`src/rtl/fpga_cfg_pkg.sv`:
```
// Shared types and constants for the tile configuration loader.
// Chain indices select the bit/enable/token lanes in the top-level output registers.
package fpga_cfg_pkg;

   typedef enum logic [2:0] {
      IDLE,
      LD_CLB,
      LD_CB,
      LD_SB,
      LD_SB2,
      CHK,
      DONE,
      ERR
   } state_e;

   localparam int unsigned CHAIN_CLB  = 0;
   localparam int unsigned CHAIN_CB   = 1;
   localparam int unsigned CHAIN_SB   = 2;
   localparam int unsigned CHAIN_SB2  = 3;
   localparam int unsigned NUM_CHAINS = 4;

   // Bit-counter width: enough to hold the longest chain length itself.
   function automatic int unsigned cnt_width(input int unsigned a, input int unsigned b,
                                             input int unsigned c, input int unsigned d);
      int unsigned m;
      m = a;
      if (b > m) m = b;
      if (c > m) m = c;
      if (d > m) m = d;
      return $clog2(m) + 1;
   endfunction

endpackage

```
`src/rtl/fpga_cfg_loader_if.sv`:
```
// Byte stream carrying config data into the loader (valid/ready handshake).
interface fpga_cfg_loader_if;
   logic [7:0] s_data;
   logic       s_valid;
   logic       s_ready;

   modport master (output s_data, output s_valid, input s_ready);
   modport slave  (input s_data, input s_valid, output s_ready);
endinterface

```
`src/rtl/cfg_bit_serializer.sv`:
```
// 8-bit parallel-in serial-out shifter, MSB first; emits one bit per clock while loaded.
module cfg_bit_serializer (
   input  logic       clk,
   input  logic       reset,
   input  logic       load,
   input  logic [7:0] data,
   output logic       bit_out,
   output logic       bit_valid,
   output logic       empty,
   output logic       last
);

   logic [7:0] sh_q, sh_d;
   logic [3:0] cnt_q, cnt_d;

   // A load on the final shift cycle replaces the byte with no bubble.
   always_comb begin
      sh_d  = sh_q;
      cnt_d = cnt_q;
      if (load) begin
         sh_d  = data;
         cnt_d = 4'd8;
      end else if (cnt_q != 4'd0) begin
         sh_d  = {sh_q[6:0], 1'b0};
         cnt_d = cnt_q - 4'd1;
      end
   end

   always_ff @(posedge clk) begin
      if (!reset) begin
         sh_q  <= '0;
         cnt_q <= '0;
      end else begin
         sh_q  <= sh_d;
         cnt_q <= cnt_d;
      end
   end

   assign bit_out   = sh_q[7];
   assign bit_valid = (cnt_q != 4'd0);
   assign empty     = (cnt_q == 4'd0);
   assign last      = (cnt_q == 4'd1);

endmodule

```
`src/rtl/fpga_cfg_loader.sv`:
```
// Bitstream loader: serialises config bytes into the CLB, CB, SB row-0 and SB row-1 chains,
// verifies a trailing XOR checksum and releases prgm_b on success.
module fpga_cfg_loader
   import fpga_cfg_pkg::*;
#(
   parameter int unsigned CLB_BITS = 16,
   parameter int unsigned CB_BITS  = 32,
   parameter int unsigned SB_BITS  = 32,
   parameter int unsigned SB2_BITS = 32
) (
   input  logic             clk,
   input  logic             reset,
   input  logic             start,
   fpga_cfg_loader_if.slave cfg,
   output logic             busy,
   output logic             done,
   output logic             err,
   output logic             prgm_b,
   output logic             bit_in_CLB,
   output logic             bit_in_CB,
   output logic             bit_in_SB,
   output logic             bit_in_SB_2,
   output logic             CLB_prgm_b,
   output logic             cb_prgm_b,
   output logic             sb_prgm_b,
   output logic             sb_prgm_b_2,
   output logic             CLB_prgm_b_in,
   output logic             cb_prgm_b_in,
   output logic             sb_prgm_b_in
);

   localparam int unsigned CW = cnt_width(CLB_BITS, CB_BITS, SB_BITS, SB2_BITS);

   function automatic logic [CW-1:0] chain_bits(input state_e st);
      case (st)
         LD_CLB:  return CW'(CLB_BITS);
         LD_CB:   return CW'(CB_BITS);
         LD_SB:   return CW'(SB_BITS);
         LD_SB2:  return CW'(SB2_BITS);
         default: return '0;
      endcase
   endfunction

   state_e                 state_q, state_d;
   logic [CW-1:0]          cnt_q, cnt_d;
   logic [7:0]             csum_q, csum_d;
   logic [7:0]             chk_q, chk_d;
   logic                   chk_vld_q, chk_vld_d;
   logic                   busy_q, busy_d;
   logic                   done_q, done_d;
   logic                   err_q, err_d;
   logic                   prgm_b_q, prgm_b_d;
   logic [NUM_CHAINS-1:0]  bit_q, bit_d;
   logic [NUM_CHAINS-1:0]  en_n_q, en_n_d;
   logic [2:0]             tok_n_q, tok_n_d;

   logic in_ld, emit, chain_last, first_bit;
   logic s_ready, hs, is_chk_byte, ser_load;
   logic ser_bit, ser_valid, ser_empty, ser_last;
   logic [7:0] chk_val;

   cfg_bit_serializer u_ser (
      .clk       (clk),
      .reset     (reset),
      .load      (ser_load),
      .data      (cfg.s_data),
      .bit_out   (ser_bit),
      .bit_valid (ser_valid),
      .empty     (ser_empty),
      .last      (ser_last)
   );

   // A byte accepted on the final SB row-1 bit is the checksum; it is parked
   // in chk_q so CHK can compare it without a second handshake.
   always_comb begin
      in_ld       = (state_q == LD_CLB) || (state_q == LD_CB) ||
                    (state_q == LD_SB)  || (state_q == LD_SB2);
      emit        = in_ld && ser_valid;
      chain_last  = emit && (cnt_q == CW'(1));
      first_bit   = (cnt_q == chain_bits(state_q));
      s_ready     = (in_ld && (ser_empty || ser_last)) || ((state_q == CHK) && !chk_vld_q);
      hs          = cfg.s_valid && s_ready;
      is_chk_byte = hs && ((state_q == CHK) || ((state_q == LD_SB2) && chain_last));
      ser_load    = hs && !is_chk_byte;
      chk_val     = chk_vld_q ? chk_q : cfg.s_data;
   end

   always_comb begin
      state_d   = state_q;
      cnt_d     = cnt_q;
      csum_d    = csum_q;
      chk_d     = chk_q;
      chk_vld_d = chk_vld_q;
      busy_d    = busy_q;
      done_d    = done_q;
      err_d     = err_q;
      prgm_b_d  = prgm_b_q;
      bit_d     = bit_q;
      en_n_d    = '1;
      tok_n_d   = '1;

      if (ser_load) csum_d = csum_q ^ cfg.s_data;

      if (emit) begin
         cnt_d = cnt_q - CW'(1);
         case (state_q)
            LD_CLB: begin
               bit_d[CHAIN_CLB]   = ser_bit;
               en_n_d[CHAIN_CLB]  = 1'b0;
               tok_n_d[CHAIN_CLB] = ~first_bit;
            end
            LD_CB: begin
               bit_d[CHAIN_CB]   = ser_bit;
               en_n_d[CHAIN_CB]  = 1'b0;
               tok_n_d[CHAIN_CB] = ~first_bit;
            end
            LD_SB: begin
               bit_d[CHAIN_SB]   = ser_bit;
               en_n_d[CHAIN_SB]  = 1'b0;
               tok_n_d[CHAIN_SB] = ~first_bit;
            end
            default: begin
               bit_d[CHAIN_SB2]  = ser_bit;
               en_n_d[CHAIN_SB2] = 1'b0;
            end
         endcase
      end

      case (state_q)
         IDLE, DONE, ERR: begin
            if (start) begin
               state_d   = LD_CLB;
               cnt_d     = chain_bits(LD_CLB);
               csum_d    = '0;
               chk_vld_d = 1'b0;
               busy_d    = 1'b1;
               done_d    = 1'b0;
               err_d     = 1'b0;
               prgm_b_d  = 1'b0;
            end
         end
         LD_CLB: if (chain_last) begin
            state_d = LD_CB;
            cnt_d   = chain_bits(LD_CB);
         end
         LD_CB: if (chain_last) begin
            state_d = LD_SB;
            cnt_d   = chain_bits(LD_SB);
         end
         LD_SB: if (chain_last) begin
            state_d = LD_SB2;
            cnt_d   = chain_bits(LD_SB2);
         end
         LD_SB2: if (chain_last) begin
            state_d = CHK;
            cnt_d   = '0;
            if (is_chk_byte) begin
               chk_d     = cfg.s_data;
               chk_vld_d = 1'b1;
            end
         end
         CHK: begin
            if (chk_vld_q || hs) begin
               chk_vld_d = 1'b0;
               busy_d    = 1'b0;
               if (chk_val == csum_q) begin
                  state_d  = DONE;
                  done_d   = 1'b1;
                  prgm_b_d = 1'b1;
               end else begin
                  state_d = ERR;
                  err_d   = 1'b1;
               end
            end
         end
         default: state_d = IDLE;
      endcase
   end

   always_ff @(posedge clk) begin
      if (!reset) begin
         state_q   <= IDLE;
         cnt_q     <= '0;
         csum_q    <= '0;
         chk_q     <= '0;
         chk_vld_q <= 1'b0;
         busy_q    <= 1'b0;
         done_q    <= 1'b0;
         err_q     <= 1'b0;
         prgm_b_q  <= 1'b1;
         bit_q     <= '0;
         en_n_q    <= '1;
         tok_n_q   <= '1;
      end else begin
         state_q   <= state_d;
         cnt_q     <= cnt_d;
         csum_q    <= csum_d;
         chk_q     <= chk_d;
         chk_vld_q <= chk_vld_d;
         busy_q    <= busy_d;
         done_q    <= done_d;
         err_q     <= err_d;
         prgm_b_q  <= prgm_b_d;
         bit_q     <= bit_d;
         en_n_q    <= en_n_d;
         tok_n_q   <= tok_n_d;
      end
   end

   assign cfg.s_ready    = s_ready;
   assign busy           = busy_q;
   assign done           = done_q;
   assign err            = err_q;
   assign prgm_b         = prgm_b_q;
   assign bit_in_CLB     = bit_q[CHAIN_CLB];
   assign bit_in_CB      = bit_q[CHAIN_CB];
   assign bit_in_SB      = bit_q[CHAIN_SB];
   assign bit_in_SB_2    = bit_q[CHAIN_SB2];
   assign CLB_prgm_b     = en_n_q[CHAIN_CLB];
   assign cb_prgm_b      = en_n_q[CHAIN_CB];
   assign sb_prgm_b      = en_n_q[CHAIN_SB];
   assign sb_prgm_b_2    = en_n_q[CHAIN_SB2];
   assign CLB_prgm_b_in  = tok_n_q[CHAIN_CLB];
   assign cb_prgm_b_in   = tok_n_q[CHAIN_CB];
   assign sb_prgm_b_in   = tok_n_q[CHAIN_SB];

endmodule

```
`src/flat_wrapper.sv`:
```
// flat-port wrapper written by rule: the top's interface ports become plain ports
module fpga_cfg_loader_flat import fpga_cfg_pkg::*;
#(
   parameter int unsigned CLB_BITS = 16,
   parameter int unsigned CB_BITS  = 32,
   parameter int unsigned SB_BITS  = 32,
   parameter int unsigned SB2_BITS = 32
)
  (clk, reset, start, busy, done, err, prgm_b, bit_in_CLB, bit_in_CB, bit_in_SB, bit_in_SB_2, CLB_prgm_b, cb_prgm_b, sb_prgm_b, sb_prgm_b_2, CLB_prgm_b_in, cb_prgm_b_in, sb_prgm_b_in, cfg_s_data, cfg_s_valid, cfg_s_ready);
  fpga_cfg_loader_if cfg_i ();
  input  logic clk;
  input  logic reset;
  input  logic start;
  output logic busy;
  output logic done;
  output logic err;
  output logic prgm_b;
  output logic bit_in_CLB;
  output logic bit_in_CB;
  output logic bit_in_SB;
  output logic bit_in_SB_2;
  output logic CLB_prgm_b;
  output logic cb_prgm_b;
  output logic sb_prgm_b;
  output logic sb_prgm_b_2;
  output logic CLB_prgm_b_in;
  output logic cb_prgm_b_in;
  output logic sb_prgm_b_in;
  input wire logic [$bits(cfg_i.s_data)-1:0] cfg_s_data;
  input wire logic [$bits(cfg_i.s_valid)-1:0] cfg_s_valid;
  output wire logic [$bits(cfg_i.s_ready)-1:0] cfg_s_ready;
  assign cfg_i.s_data = cfg_s_data;
  assign cfg_i.s_valid = cfg_s_valid;
  assign cfg_s_ready = cfg_i.s_ready;
  fpga_cfg_loader #(.CLB_BITS(CLB_BITS), .CB_BITS(CB_BITS), .SB_BITS(SB_BITS), .SB2_BITS(SB2_BITS)) u_core (.clk(clk), .reset(reset), .start(start), .cfg(cfg_i), .busy(busy), .done(done), .err(err), .prgm_b(prgm_b), .bit_in_CLB(bit_in_CLB), .bit_in_CB(bit_in_CB), .bit_in_SB(bit_in_SB), .bit_in_SB_2(bit_in_SB_2), .CLB_prgm_b(CLB_prgm_b), .cb_prgm_b(cb_prgm_b), .sb_prgm_b(sb_prgm_b), .sb_prgm_b_2(sb_prgm_b_2), .CLB_prgm_b_in(CLB_prgm_b_in), .cb_prgm_b_in(cb_prgm_b_in), .sb_prgm_b_in(sb_prgm_b_in));
endmodule
```
`config.mk`:
```
export PLATFORM = ihp-sg13g2
export DESIGN_NAME = fpga_cfg_loader_flat
export DESIGN_NICKNAME = d
export VERILOG_FILES = /design/src/rtl/fpga_cfg_pkg.sv /design/src/rtl/fpga_cfg_loader_if.sv /design/src/rtl/cfg_bit_serializer.sv /design/src/rtl/fpga_cfg_loader.sv /design/src/flat_wrapper.sv
export SDC_FILE = /design/constraint.sdc
export NUM_CORES = 1
export LEC_CHECK = 0
export ABC_AREA = 1
export BUFFER_PORTS_ARGS = -buffer_cell sg13g2_buf_2
export CAP_MARGIN = 20
export CELL_PAD_IN_SITES_DETAIL_PLACEMENT = 1
export CELL_PAD_IN_SITES_GLOBAL_PLACEMENT = 2
export CORE_ASPECT_RATIO = 0.8
export CORE_UTILIZATION = 42
export DETAILED_ROUTE_END_ITERATION = 8
export GPL_TIMING_DRIVEN = 1
export PLACE_DENSITY = 0.95
export SLEW_MARGIN = 20
export SYNTH_ARGS = -nofsm -noshare
export SYNTH_HDL_FRONTEND = slang
export SYNTH_SLANG_ARGS = --single-unit
export TNS_END_PERCENT = 50
```
`constraint.sdc`:
```
create_clock -name clk -period 2.2 [get_ports clk]
set_input_delay 0.22 -clock clk [delete_from_list [all_inputs] [get_ports clk]]
set_output_delay 0.22 -clock clk [all_outputs]
set_load 0.03 [all_outputs]
```
* Word-level counts from Yosys, hierarchy flattened
Index checks and enable logic that the tools add are counted.
Word-level totals: flip-flop bits (word level) 53, latch bits 0, bits in writable memories 0, bits in read-only memories 0, input port bits 12, output and inout bits 16, logic and storage cells 126, memories kept 0
Operators by class: add/sub/neg operators 2, $mul 0, divide/modulo/power cells 0, $lt $le $gt $ge 0, equal/unequal tests 20, shifts and indexed selects 0, multiplexer cells 39, bitwise gates (word level) 4, reduce and logical (&&, ||, !) cells 41
Operators by type and width (number):
- $mux W8 | 6
- $mux W6 | 4
- $mux W3 | 6
- $pmux W3 S6 | 1
- $pmux W6 S3 | 1
- $reduce_and A3 Y1 | 5
- $mux W1 | 14
- $eq A3 B3 Y1 const B | 4
- $pmux W6 S2 | 1
- $ne A2 B1 Y1 const B | 5
- $reduce_and A2 Y1 | 5
- $reduce_or A3 Y1 | 3
- $eq A8 B8 Y1 | 1
- $logic_and A1 B1 Y1 | 8
- $mux W4 | 2
- $ne A2 B2 Y1 const B | 4
- $reduce_and A4 Y1 | 2
- $xor A8 B8 Y8 | 1
- $logic_or A1 B1 Y1 | 7
- $eq A3 B2 Y1 const B | 2
- $eq A6 B1 Y1 const B | 1
- $eq A6 B6 Y1 | 1
- $pmux W1 S2 | 3
- $reduce_and A6 Y1 | 1
- other kinds (14) | 18

* Logic depth before layout (Yosys ltp)
Gate-level depths: netlist (run 1).
word-level depth 14, gate-level depth with buffers 13

* By module
A second synthesis (run 1) with hierarchy kept.
Second synthesis, totals: cells, all modules 363, area total of the unflattened synthesis 5134.8 µm²
By module, submodules not included:
- fpga_cfg_loader | times used 1, cells each 284, area each 3989.9 µm²
- cfg_bit_serializer | times used 1, cells each 79, area each 1144.9 µm²

* Least setup slack after synthesis (run 1)
OpenSTA, ideal clock, no wires.
path type register to register, start register u_core.state_q[2], end register u_core.csum_q[0], library setup time 0.120 ns, arrival 1.096 ns, required time 2.080 ns, path slack 0.984 ns, cell stages (with the launch flop) 11, buffers on the path 0, path through dfrbpq_1 -> inv_4 -> nor2_2 -> nand2_2 -> nand2_2 -> nand2_2 -> a21oi_2 -> nor2b_2 -> nand2_2 -> xor2_1 -> nor2_2
Between the ends: longest elaborated chain between the ends 14, elaborated cells between the ends (all ways) 26, classes of those cells 7 x eq/ne; 3 x mux; 16 x reduce/logical
Ends and longest elaborated chain:
- start: declaration | line fpga_cfg_loader.sv:44 | state_e state_q, state_d;
- start signal: assignment | line fpga_cfg_loader.sv:195 | state_q <= state_d;
- $eq A3 B1 Y1 or $eq A3 B2 Y1 (tied branches) | line fpga_cfg_loader.sv:76 | in_ld = (state_q == LD_CLB) || (state_q == LD_CB) ||
- $logic_or A1 B1 Y1 (2 in series) | line fpga_cfg_loader.sv:76
- $logic_or A1 B1 Y1 | line fpga_cfg_loader.sv:77 | (state_q == LD_SB) || (state_q == LD_SB2);
- $logic_and A1 B1 Y1 | line fpga_cfg_loader.sv:78 | emit = in_ld && ser_valid;
- $logic_and A1 B1 Y1 | line fpga_cfg_loader.sv:79 | chain_last = emit && (cnt_q == CW'(1));
- $logic_and A1 B1 Y1 | line fpga_cfg_loader.sv:83 | is_chk_byte = hs && ((state_q == CHK) || ((state_q == LD_SB2) && chain_last));
- $logic_or A1 B1 Y1 | line fpga_cfg_loader.sv:83
- $logic_and A1 B1 Y1 | line fpga_cfg_loader.sv:83
- $logic_not A1 Y1 | line fpga_cfg_loader.sv:84 | ser_load = hs && !is_chk_byte;
- $logic_and A1 B1 Y1 | line fpga_cfg_loader.sv:84
- $mux W8 | line fpga_cfg_loader.sv:102 | if (ser_load) csum_d = csum_q ^ cfg.s_data;
- $mux W8 | line fpga_cfg_loader.sv:131 | if (start) begin
- $mux W8 * | line fpga_cfg_loader.sv:129 | case (state_q)
- end signal: assignment | line fpga_cfg_loader.sv:197 | csum_q <= csum_d;
- end: declaration | line fpga_cfg_loader.sv:46 | logic [7:0] csum_q, csum_d;
Every way passes the cells marked *; elsewhere a longest branch is shown, timed or not. A chain may end at the register's enable or synchronous reset.

* Worst setup path in the final report (run 1)
start register u_core.state_q[1], end register u_core.csum_q[3]
The elaborated chain is that of the path after synthesis.

==> impl_metrics.csv, run 1 <==
group,metric,value,unit
critical_path,cp_data_required_time,2320,ps
sta,achievable_clock_frequency,591,MHz
hold_path,hold_path_class,"input port to register",
placed_design,hpwl_detailed,6.83,mm
grt,grt.total_usage,6.05,%
sta,finalCriticalPeriod,1690,ps
critical_path,cp-endpoint,"u_core.csum_q[3]$_SDFF_PN0_",
floorplanning,core_area,11400,µm²
grt,grt_overflow,0,
cts,cts.clk_slew.worst_paths,50,ps
synth,synth.mux.area_fraction,0,%
floorplanning,floorplan.rows,25,
synth,top_cell_type_by_total_area_after_synthesis,"sg13g2_dfrbpq_1",
critical_path,worst_r2r_endpoint,"u_core.csum_q[3]$_SDFF_PN0_",
final_layout,layout.nets,418,
floorplanning,die_area,20700,µm²
critical_path,crit_path_cell_trace,"o21ai_1, nand2_2, a21oi_1, nand2_1, nor2_1, nor2_1, inv_2, buf_1, nor2_2",
cts,ctsHtreeMaxLevel,3,
synth,synth_top_cells_by_count,"66 x sg13g2_nand2_1, 53 x sg13g2_dfrbpq_1, 27 x sg13g2_a21oi_1, 27 x sg13g2_nor2_1, 26 x sg13g2_inv_1",
synth,mappedNetlistArea,4960,µm²
routing,routed_wire_length_per_instance,21.4,µm
synth,synth_top_cell_area_share,52.4,%
pwr,p_per_area,437,nW/µm²
synth,yosys-top-cells-area,"sg13g2_dfrbpq_1 52%, sg13g2_nand2_1 9.7%, sg13g2_a21oi_1 4.9%",
synth,flops_latches_synth,53,
synth,synth-compound-area-share,10.7,%
grt,grt_antenna_before_repair,0,
synth,synth-main-ff-cell,"sg13g2_dfrbpq_1",
critical_path,timing.critical_path.from_type,"register",
placed_design,globalplace.congestion,0.478,
grt,via_count_of_the_first_global_routing_pass,2313,
cts,cts_buffer_depth,2,
critical_path,worst_setup_path_startpoint,"u_core.state_q[1]$_SDFFE_PN0P_",
placed_design,dp.cells,395,
critical_path,timing.critical_path.arrival,1810,ps
sta,finalCritPeriodShare,76.8,%
routing,firstDrtPassIters,4,
sta,rsz0062_at_grt,"false",
cts,cts_buffers,9,
synth,synth_comb_area_leader,"simple AND/OR/NAND/NOR gates",
synth,post_synth_inst_count,315,
routing,ant_nets,0,
routing,metal3WireLength,4.17,mm
routing,route.detailed.drc,0,
cts,postCtsResizedCells,0,
grt,pin_count_of_the_biggest_net_entering_global_routing,9,
synth,synth.lib_cells_used.distinct,30,
sta,worst_margin_pin_slew,294,ps
sta,skew,6.36,ps
cts,insertion_delay,240,ps
cts,post_cts.repair.setup_buffers,0,
critical_path,master_of_the_slowest_instance_on_the_critical_path,"sg13g2_buf_1",
floorplanning,tapCellCount,0,
routing,metal4WireLength,21,µm
floorplanning,die_w,156,µm
synth,mapped_avg_cell_area,15.7,µm²
synth,post-synth-top-count-cell,"sg13g2_nand2_1",
floorplanning,die_y,132,µm
sta,timing.max_slew.rel_slack,88.3,%
cts,cts_hold_buf,0,
critical_path,critical-path-max-stage-delay,280,ps
cts,cts.root.buffer_cell,"sg13g2_buf_4",
final_layout,flow.area_growth_from_synthesis,14.1,%
routing,drt_iter0_markers,74,
routing,routed-via-count,2091,
run,maxCapViolCount,0,
sta,setup_violations,0,
routing,route.layer.metal2.wl,4.51,mm
synth,yosys_warnings,1,
sta,fanout_violations,0,
synth,seq_area_frac_synth,52.4,%
cts,tritoncts,"done",
floorplanning,initial_utilization,43.3,%
pwr,ir_drop,5.74,mV
final_layout,fraction_of_layout_cells_with_a_size_suffix_above_1,17.0,%
grt,wire_length_of_the_first_global_routing_pass,14.0,mm
pwr,total_leakage_power,0.340,µW
run_status,run_status,"completed",
synth,post_synth_xor_area_fraction,5.86,%
critical_path,r2r-start,"u_core.state_q[1]$_SDFFE_PN0P_",
final_layout,post_layout_nonfiller_instances,407,
sta,finalMaxSlewViolations,0,
routing,routed_wirelength,8.70,mm
synth,simple_gate_area_share_of_the_yosys_netlist,24.5,%
cts,total_clock_sinks,53,
sta,timing_hold_violations_final,0,
placed_design,port-buffer-count,27,
floorplanning,floorplan.io_pins,28,
sta,tns,0,ps
critical_path,critical_path.endpoint_type,"register",
final_layout,utilization,49.5,%
critical_path,worstSetupPathType,"register to register",
routing,via_per_inst,5.14,
final_layout,insertedDiodeCount,0,
critical_path,worst_path_most_repeated_cell,"sg13g2_nor2_1",
critical_path,regToRegSetupSlack,510,ps
critical_path,critPathMaxFanout,8,
critical_path,timing.reg2reg.worst_path_depth,9,
stage by stage:
| stage | cell area (µm²) | setup WS [ps] | hold WS (ps) | total power [µW] |
|---|---|---|---|---|
| final | 5660 | 509 | 177 | 2470 |
| after detailed placement | 5510 | 516 | 283 | 2120 |
| after global placement | 5510 | 593 | 280 | 2100 |
| after CTS | 5660 | 492 | 160 | 2490 |
| after floorplan | 5330 | 984 | 269 | 1960 |
| after global routing | 5660 | 292 | 155 | 2610 |
how the worst min path moves through the flow:
stage                     slack, ps                                end  cells after the start                         startpoint
after floorplan                 270  u_core.u_ser.sh_q[4]$_SDFFE_PN0P_                      2  u_core.u_ser.sh_q[3]$_SDFFE_PN0P_
after global placement          280  u_core.u_ser.sh_q[4]$_SDFFE_PN0P_                      2  u_core.u_ser.sh_q[3]$_SDFFE_PN0P_
after detailed placement        280  u_core.u_ser.sh_q[5]$_SDFFE_PN0P_                      2  u_core.u_ser.sh_q[4]$_SDFFE_PN0P_
after CTS                       160       u_core.chk_q[5]$_SDFFE_PN0P_                      3                      cfg_s_data[5]
after global routing            150       u_core.chk_q[2]$_SDFFE_PN0P_                      3                      cfg_s_data[2]
final                           180       u_core.chk_q[5]$_SDFFE_PN0P_                      3                      cfg_s_data[5]
kinds of logic after synthesis:
family | count (synthesis)
other | 1
AO/OA/AOI/OAI | 56
buffers and inverters | 39
flip-flops | 53
AND/OR/NAND/NOR | 146
XOR/XNOR | 20
power by group:
group          internal [µW]  switching [µW]
Clock                    155             217
Sequential              1460            58.9
Combinational            190             393
Total                   1800             669
sequential cells by signal, indices dropped and copies added (netlist names), 3 cells and up:
name	count
u_core.state_q	3
u_core.csum_q	8
u_core.chk_q	8
u_core.tok_n_q	3
u_core.u_ser.sh_q	8
u_core.u_ser.cnt_q	4
u_core.cnt_q	6
u_core.bit_q	4
u_core.en_n_q	4
final cells by class:
| type | count | area, µm² |
|---|---|---|
| clock inverter | 3 | 16.3 |
| timing repair buffer | 37 | 318 |
| sequential | 53 | 2600 |
| clock buffer | 9 | 131 |
| multi-input combinational | 222 | 2030 |
| inverter | 30 | 178 |
| fill | 813 | 5780 |
| tie | 53 | 385 |
worst max-delay path, delay by kind of cell (launching register included):
family          cells  cell delay [ps]
compound gates      2              360
buf+inv             2              370
flops               1              240
simple gates        5              590
per-layer routing:
layer | track usage, % | part of all wire, %
Metal5 | 0 | 0
Metal4 | 0 | 0.24
Metal3 | 10.7 | 48
Metal2 | 13.8 | 52
placed cells by master (no fill, tap or decap), drive strengths merged:
cell and instances:
nand2 81, dfrbpq 53, tiehi 53, buf 46, nor2 38, inv 33, a21oi 29, o21ai 24
xnor2 11, nand3 9, xor2 9, nand2b 6, nor2b 4, nor3 3, or2 2, and2 1
a221oi 1, nand3b 1, a21o 1, nor4 1, a22oi 1
(Power assumes the default switching activity.)
==> run 2, diff against run 1 <==
--- a/config.mk
+++ b/config.mk
@@ -5,16 +5,16 @@
 export SDC_FILE = /design/constraint.sdc
 export NUM_CORES = 1
 export LEC_CHECK = 0
-export ABC_AREA = 1
+export ABC_AREA = 0
 export BUFFER_PORTS_ARGS = -buffer_cell sg13g2_buf_2
 export CAP_MARGIN = 20
 export CELL_PAD_IN_SITES_DETAIL_PLACEMENT = 1
 export CELL_PAD_IN_SITES_GLOBAL_PLACEMENT = 2
 export CORE_ASPECT_RATIO = 0.8
-export CORE_UTILIZATION = 42
+export CORE_UTILIZATION = 40
 export DETAILED_ROUTE_END_ITERATION = 8
 export GPL_TIMING_DRIVEN = 1
-export PLACE_DENSITY = 0.95
+export PLACE_DENSITY = 0.9
 export SLEW_MARGIN = 20
 export SYNTH_ARGS = -nofsm -noshare
 export SYNTH_HDL_FRONTEND = slang
==> constraint.sdc (replaced) <==
create_clock -name clk -period 1.6 [get_ports clk]
set_input_delay 0.16 -clock clk [delete_from_list [all_inputs] [get_ports clk]]
set_output_delay 0.16 -clock clk [all_outputs]
set_load 0.03 [all_outputs]
==> impl_metrics.csv, run 2 <==
group,metric,value,unit
critical_path,cp_data_required_time,1720,ps
pwr,ir_drop,6.32,mV
final_layout,flow.area_growth_from_synthesis,14.2,%
sta,fanout_violations,0,
pwr,pwr-share-clk,13.6,%
synth,synth.lib_cells_used.distinct,34,
pwr,intPower,2760,µW
critical_path,regToRegSetupSlack,120,ps
synth,yosys_warnings,1,
synth,synth-main-ff-cell,"sg13g2_dfrbpq_1",
grt,grt_antenna_before_repair,0,
routing,metal4WireLength,68,µm
synth,synth_top_cell_area_share,48.9,%
sta,setup_slack,117,ps
sta,finalCritPeriodShare,92.7,%
floorplanning,floorplan.io_pins,28,
cts,cts.root.buffer_cell,"sg13g2_buf_4",
final_layout,final-seq-area,2600,µm²
sta,finalCriticalPeriod,1480,ps
cts,cts_buffer_depth,2,
cts,total_clock_sinks,53,
routing,ant_nets,0,
placed_design,port-buffer-count,27,
synth,post_synth_inst_count,309,
final_layout,mostFrequentLayoutCells,"53 x sg13g2_dfrbpq_1, 53 x sg13g2_tiehi, 35 x sg13g2_a21oi_1",
floorplanning,floorplan.rows,26,
sta,timing.max_slew.rel_slack,89.4,%
synth,flops_latches_synth,53,
synth,mapped_avg_cell_area,17.2,µm²
cts,cts_buffers,9,
critical_path,timing.critical_path.from_type,"register",
routing,drt_iter0_markers,105,
final_layout,final_area,6070,µm²
pwr,power.share.sequential,55.7,%
run,maxCapViolCount,0,
critical_path,worstSetupPathType,"register to register",
grt,grt_overflow,0,
routing,firstDrtPassIters,4,
cts,ctsHtreeMaxLevel,3,
floorplanning,die_y,138,µm
pwr,netSwitchingPower,1080,µW
final_layout,insertedDiodeCount,0,
critical_path,timing.critical_path.arrival,1600,ps
placed_design,globalplace.congestion,0.459,
grt,grt.total_usage,6.33,%
synth,yosys-top-cells-area,"sg13g2_dfrbpq_1 49%, sg13g2_a21oi_1 6.0%, sg13g2_nand3_1 4.8%",
sta,setup_violations,0,
critical_path,critPathMaxFanout,7,
pwr,p_comb_share,30.7,%
floorplanning,die_area,22600,µm²
floorplanning,initial_utilization,42.2,%
sta,timing_hold_violations_final,0,
routing,via_per_inst,5.75,
floorplanning,core_area,12600,µm²
final_layout,layout.nets,422,
grt,pin_count_of_the_biggest_net_entering_global_routing,9,
routing,metal3WireLength,4.68,mm
placed_design,hpwl_detailed,7.77,mm
pwr,p_per_area,632,nW/µm²
synth,mappedNetlistArea,5310,µm²
critical_path,critical_path.endpoint_type,"register",
sta,tns,0,ps
pwr,power_switching_share,28.1,%
final_layout,regs_by_ff_count,"u_core.chk_q (8), u_core.csum_q (8), u_core.u_ser.sh_q (8)",
synth,top_cell_type_by_total_area_after_synthesis,"sg13g2_dfrbpq_1",
placed_design,worst_slack_after_detailed_placement,122,ps
synth,post-synth-top-count-cell,"sg13g2_dfrbpq_1",
pwr,p_total,3830,µW
pwr,total_leakage_power,0.390,µW
final_layout,fraction_of_layout_cells_with_a_size_suffix_above_1,12.9,%
placed_design,detailed_place.area,5910,µm²
cts,tritoncts,"done",
sta,rsz0062_at_grt,"false",
routing,routed_wire_length_per_instance,24.4,µm
final_layout,utilization,48.2,%
run_status,run_status,"completed",
final_layout,fill_cells,885,
floorplanning,tapCellCount,0,
routing,route.layer.metal2.wl,5.26,mm
grt,via_count_of_the_first_global_routing_pass,2565,
sta,skew,6.10,ps
synth,synth_top_cells_by_count,"53 x sg13g2_dfrbpq_1, 35 x sg13g2_a21oi_1, 28 x sg13g2_nand3_1",
final_layout,area_of_combinational_cells_with_multiple_inputs,2370,µm²
sta,achievable_clock_frequency,674,MHz
grt,wire_length_of_the_first_global_routing_pass,16.3,mm
sta,worst_margin_pin_slew,267,ps
cts,cts_hold_buf,0,
hold_path,hold_path_class,"input port to register",
synth,seq_area_frac_synth,48.9,%
routing,routed_wirelength,10.0,mm
cts,insertion_delay,250,ps
routing,route.detailed.drc,0,
routing,routed-via-count,2363,
sta,finalMaxSlewViolations,0,
floorplanning,die_w,164,µm
cts,cts.clk_slew.worst_paths,50,ps
run 2: cell types whose count changed after synthesis, moves of 12 or more:
cell	change
sg13g2_inv_1	-12
sg13g2_nand2_2	-15
sg13g2_nor2_1	-12
sg13g2_mux2_1	+13
sg13g2_nand2_1	-42
sg13g2_nand3_1	+19
run 2: path summary, 6_finish.rpt:
kind / start / end / cells past startpoint
worst max-delay path: u_core.u_ser.cnt_q[3]$_SDFFE_PN0P_ / u_core.csum_q[1]$_SDFF_PN0_ / 7
worst min-delay path: reset / u_core.bit_q[3]$_SDFFE_PN0P_ / 2
worst max register to register: u_core.u_ser.cnt_q[3]$_SDFFE_PN0P_ / u_core.csum_q[1]$_SDFF_PN0_ / 7
worst min register to register: u_core.done$_SDFFE_PN0P_ / u_core.done$_SDFFE_PN0P_ / 2
run 2: cells by family after synthesis:
group	count (synthesis)	synth area share, %
other cells	1	0.137
compound gates	69	12.9
xor+xnor	15	4.10
simple gates	119	20.9
buf+inv	33	6.32
mux	19	6.69
flops	53	48.9
run 2: power groups by stage:
stage | Clock, µW | Combinational [µW] | Sequential (µW)
2_1_floorplan | 0 | 925 | 2150
3_3_place_gp | 0 | 1140 | 2150
6_report | 521 | 1180 | 2130
4_1_cts | 534 | 1170 | 2140
5_1_grt | 594 | 1300 | 2150
3_5_place_dp | 0 | 1160 | 2160
run 2: layer usage:
layer	GRT usage [%]	part of all wire, %
Metal2	15.2	53
Metal3	10.5	47
Metal4	0	0.68
Metal5	0	0.030
run 2: repair_timing:
| action | 4_1_cts | 5_1_grt |
|---|---|---|
| resized for setup | 0 | 1 |
| endpoints found under the setup margin | 0 | 5 |
| setup buffers | 0 | 1 |
run 2: cell type report:
cell class              instances  area share, %
clock buffers                   9           2.15
clock inverters                 3          0.269
inverters                      14           1.26
multi-input cells             222           39.1
flip-flops and latches         53           42.8
tie cells                      53           6.34
repair buffers                 57           8.07
run 2: per-stage QoR:
| step | instances | hold WS [ps] |
|---|---|---|
| after CTS | 410 | 111 |
| after detailed placement | 398 | 282 |
| after global placement | 398 | 282 |
| after floorplan | 361 | 266 |
| final | 411 | 120 |
| after global routing | 411 | 106 |
run 2: critical path, stage by stage, from the launching register on:
cell and delay [ps]:
sg13g2_dfrbpq_1 230, sg13g2_or3_2 220, sg13g2_or4_2 240, sg13g2_a221oi_1 200, sg13g2_buf_4 170, sg13g2_buf_1 120, sg13g2_nand3_1 100, sg13g2_a21oi_1 80
==> run 3, diff against run 2 <==
--- a/config.mk
+++ b/config.mk
@@ -13,7 +13,7 @@
 export CORE_ASPECT_RATIO = 0.8
 export CORE_UTILIZATION = 40
 export DETAILED_ROUTE_END_ITERATION = 8
-export GPL_TIMING_DRIVEN = 1
+export GPL_TIMING_DRIVEN = 0
 export PLACE_DENSITY = 0.9
 export SLEW_MARGIN = 20
 export SYNTH_ARGS = -nofsm -noshare
==> constraint.sdc (replaced) <==
create_clock -name clk -period 1.6 [get_ports clk]
set_input_delay 0.16 -clock clk [delete_from_list [all_inputs] [get_ports clk]]
set_output_delay 0.16 -clock clk [all_outputs]
set_load 0.02 [all_outputs]
==> impl_metrics.csv, run 3 (synthesis results as in run 2) <==
group,metric,value,unit
sta,skew,7.67,ps
hold_path,worstHoldStart,"reset",
run,maxCapViolCount,0,
critical_path,cp_data_required_time,1710,ps
cts,ctsHtreeMaxLevel,3,
critical_path,timing.critical_path.arrival,1610,ps
grt,grt_overflow,0,
grt,pin_count_of_the_biggest_net_entering_global_routing,9,
critical_path,regToRegSetupSlack,100,ps
floorplanning,floorplan.rows,26,
sta,achievable_clock_frequency,667,MHz
cts,cts_buffer_depth,2,
final_layout,insertedDiodeCount,0,
critical_path,master_of_the_slowest_instance_on_the_critical_path,"sg13g2_dfrbpq_1",
sta,finalMaxSlewViolations,0,
sta,timing_hold_violations_final,0,
routing,via_per_inst,5.70,
pwr,ir_drop,12.4,mV
sta,tns,0,ps
cts,total_clock_sinks,53,
floorplanning,floorplan.io_pins,28,
sta,worst_margin_pin_slew,296,ps
critical_path,timing.reg2reg.worst_path_depth,10,
hold_path,timing.hold.worst_endpoint,"u_core.bit_q[0]$_SDFFE_PN0P_",
floorplanning,initial_utilization,42.2,%
final_layout,mostFrequentLayoutCells,"53 x sg13g2_tiehi, 50 x sg13g2_dfrbpq_1, 35 x sg13g2_a21oi_1",
floorplanning,core_area,12600,µm²
sta,timing.max_slew.rel_slack,88.2,%
final_layout,layout.cells.most_common,"sg13g2_tiehi",
grt,grt.total_usage,6.54,%
hold_path,min_path_cells,2,
placed_design,globalplace.congestion,0.459,
cts,cts.root.buffer_cell,"sg13g2_buf_4",
routing,firstDrtPassIters,4,
pwr,p_per_area,631,nW/µm²
routing,routed_wire_length_per_instance,25.3,µm
routing,route.detailed.drc,0,
placed_design,port-buffer-count,26,
floorplanning,die_area,22600,µm²
critical_path,worst_r2r_endpoint,"u_core.csum_q[7]$_SDFF_PN0_",
final_layout,flow.area_growth_from_synthesis,18.4,%
final_layout,post_layout_nonfiller_instances,423,
pwr,total_leakage_power,0.384,µW
grt,wire_length_of_the_first_global_routing_pass,16.7,mm
critical_path,worst_path_most_repeated_cell,"sg13g2_buf_4",
routing,ant_nets,0,
critical_path,r2r-start,"u_core.state_q[0]$_SDFFE_PN0P_",
cts,cts_buffers,9,
critical_path,crit_path_cell_trace,"buf_8, buf_4, nor2_2, or4_2, a221oi_1, buf_4, buf_8, buf_4, nand3_1, a21oi_1",
placed_design,hpwl_detailed,8.33,mm
critical_path,worstSetupPathType,"register to register",
hold_path,hold_path_class,"input port to register",
critical_path,timing.critical_path.from_type,"register",
grt,via_count_of_the_first_global_routing_pass,2567,
placed_design,dp.cells,403,
routing,routed_wirelength,10.7,mm
sta,setup_violations,0,
floorplanning,die_w,164,µm
routing,drt_iter0_markers,151,
cts,cts.clk_slew.worst_paths,50,ps
floorplanning,tapCellCount,0,
final_layout,fill_cells,868,
final_layout,regs_by_ff_count,"u_core.chk_q (8), u_core.csum_q (8), u_core.u_ser.sh_q (8)",
grt,grt_antenna_before_repair,0,
cts,insertion_delay,240,ps
run_status,run_status,"completed",
critical_path,critPathMaxFanout,8,
sta,finalCriticalPeriod,1500,ps
final_layout,layout.nets,434,
cts,tritoncts,"done",
cts,cts_hold_buf,0,
sta,finalCritPeriodShare,93.7,%
routing,routed-via-count,2411,
final_layout,fraction_of_layout_cells_with_a_size_suffix_above_1,17.0,%
critical_path,critical-path-max-stage-delay,210,ps
critical_path,critical_path.endpoint_type,"register",
sta,fanout_violations,0,
sta,final.hold.worst_slack,99.1,ps
floorplanning,die_y,138,µm
==> run 3: what timing repair did <==
| action | CTS | global route |
|---|---|---|
| pin swaps | 1 | 3 |
| gates resized for setup | 4 | 12 |
| setup endpoints to repair | 18 | 29 |
| setup buffers | 3 | 5 |
==> run 3: area by class of cell <==
type                    instances  area [µm²]  area share (%)
plain buffers                  19         259            4.12
clock buffers                   9         131            2.08
tie cells                      53         385            6.11
clock inverters                 3        16.3           0.260
repair buffers                 50         439            6.98
multi-input cells             222        2380            37.9
inverters                      14        76.2            1.21
flip-flops and latches         53        2600            41.4
==> run 3: worst max-delay path by stage <==
| stage | from | to | slack, ps | cells past startpoint |
|---|---|---|---|---|
| floorplan | u_core.u_ser.cnt_q[1]$_SDFFE_PP0P_ | u_core.csum_q[0]$_SDFF_PN0_ | 300 | 7 |
| global placement | u_core.u_ser.cnt_q[1]$_SDFFE_PP0P_ | u_core.csum_q[2]$_SDFF_PN0_ | 70 | 7 |
| detailed placement | u_core.state_q[0]$_SDFFE_PN0P_ | u_core.csum_q[7]$_SDFF_PN0_ | -190 | 10 |
| CTS | u_core.state_q[0]$_SDFFE_PN0P_ | u_core.csum_q[7]$_SDFF_PN0_ | 20 | 10 |
| global route | u_core.state_q[1]$_SDFFE_PN0P_ | u_core.chk_q[0]$_SDFFE_PN0P_ | -10 | 8 |
| finish | u_core.state_q[0]$_SDFFE_PN0P_ | u_core.csum_q[7]$_SDFF_PN0_ | 100 | 10 |
==> run 3: worst max-delay path, delay by kind of cell, from the launching register on <==
kind | cells | cell delay, ps
DFF | 1 | 210
and+or+nand+nor | 3 | 380
AOI/OAI and AO/OA | 2 | 250
buffers and inverters | 5 | 540
==> run 3: stage by stage <==
step                      worst slack (ps)  utilization (%)  total power, µW  cell area (µm²)
after floorplan                        300                -             3060             5690
after global placement                65.7             47.0             3340             5930
after detailed placement              -189             48.0             3410             6040
after CTS                             15.1             49.4             3940             6220
after global routing                 -10.3             49.9             4180             6290
final                                  101             49.9             3970             6290
==> run 3: per-layer routing <==
| layer | share of wire [%] | routed length, µm | GRT usage (%) |
|---|---|---|---|
| Metal5 | 0 | 0 | 0 |
| Metal4 | 1.1 | 113 | 0.0986 |
| Metal3 | 47 | 5070 | 11.4 |
| Metal2 | 52 | 5520 | 15.0 |
==> run 3: power breakdown <==
group          switching (µW)  internal (µW)  total [µW]
registers                 101           2020        2120
clock network             297            213         511
logic                     693            643        1340
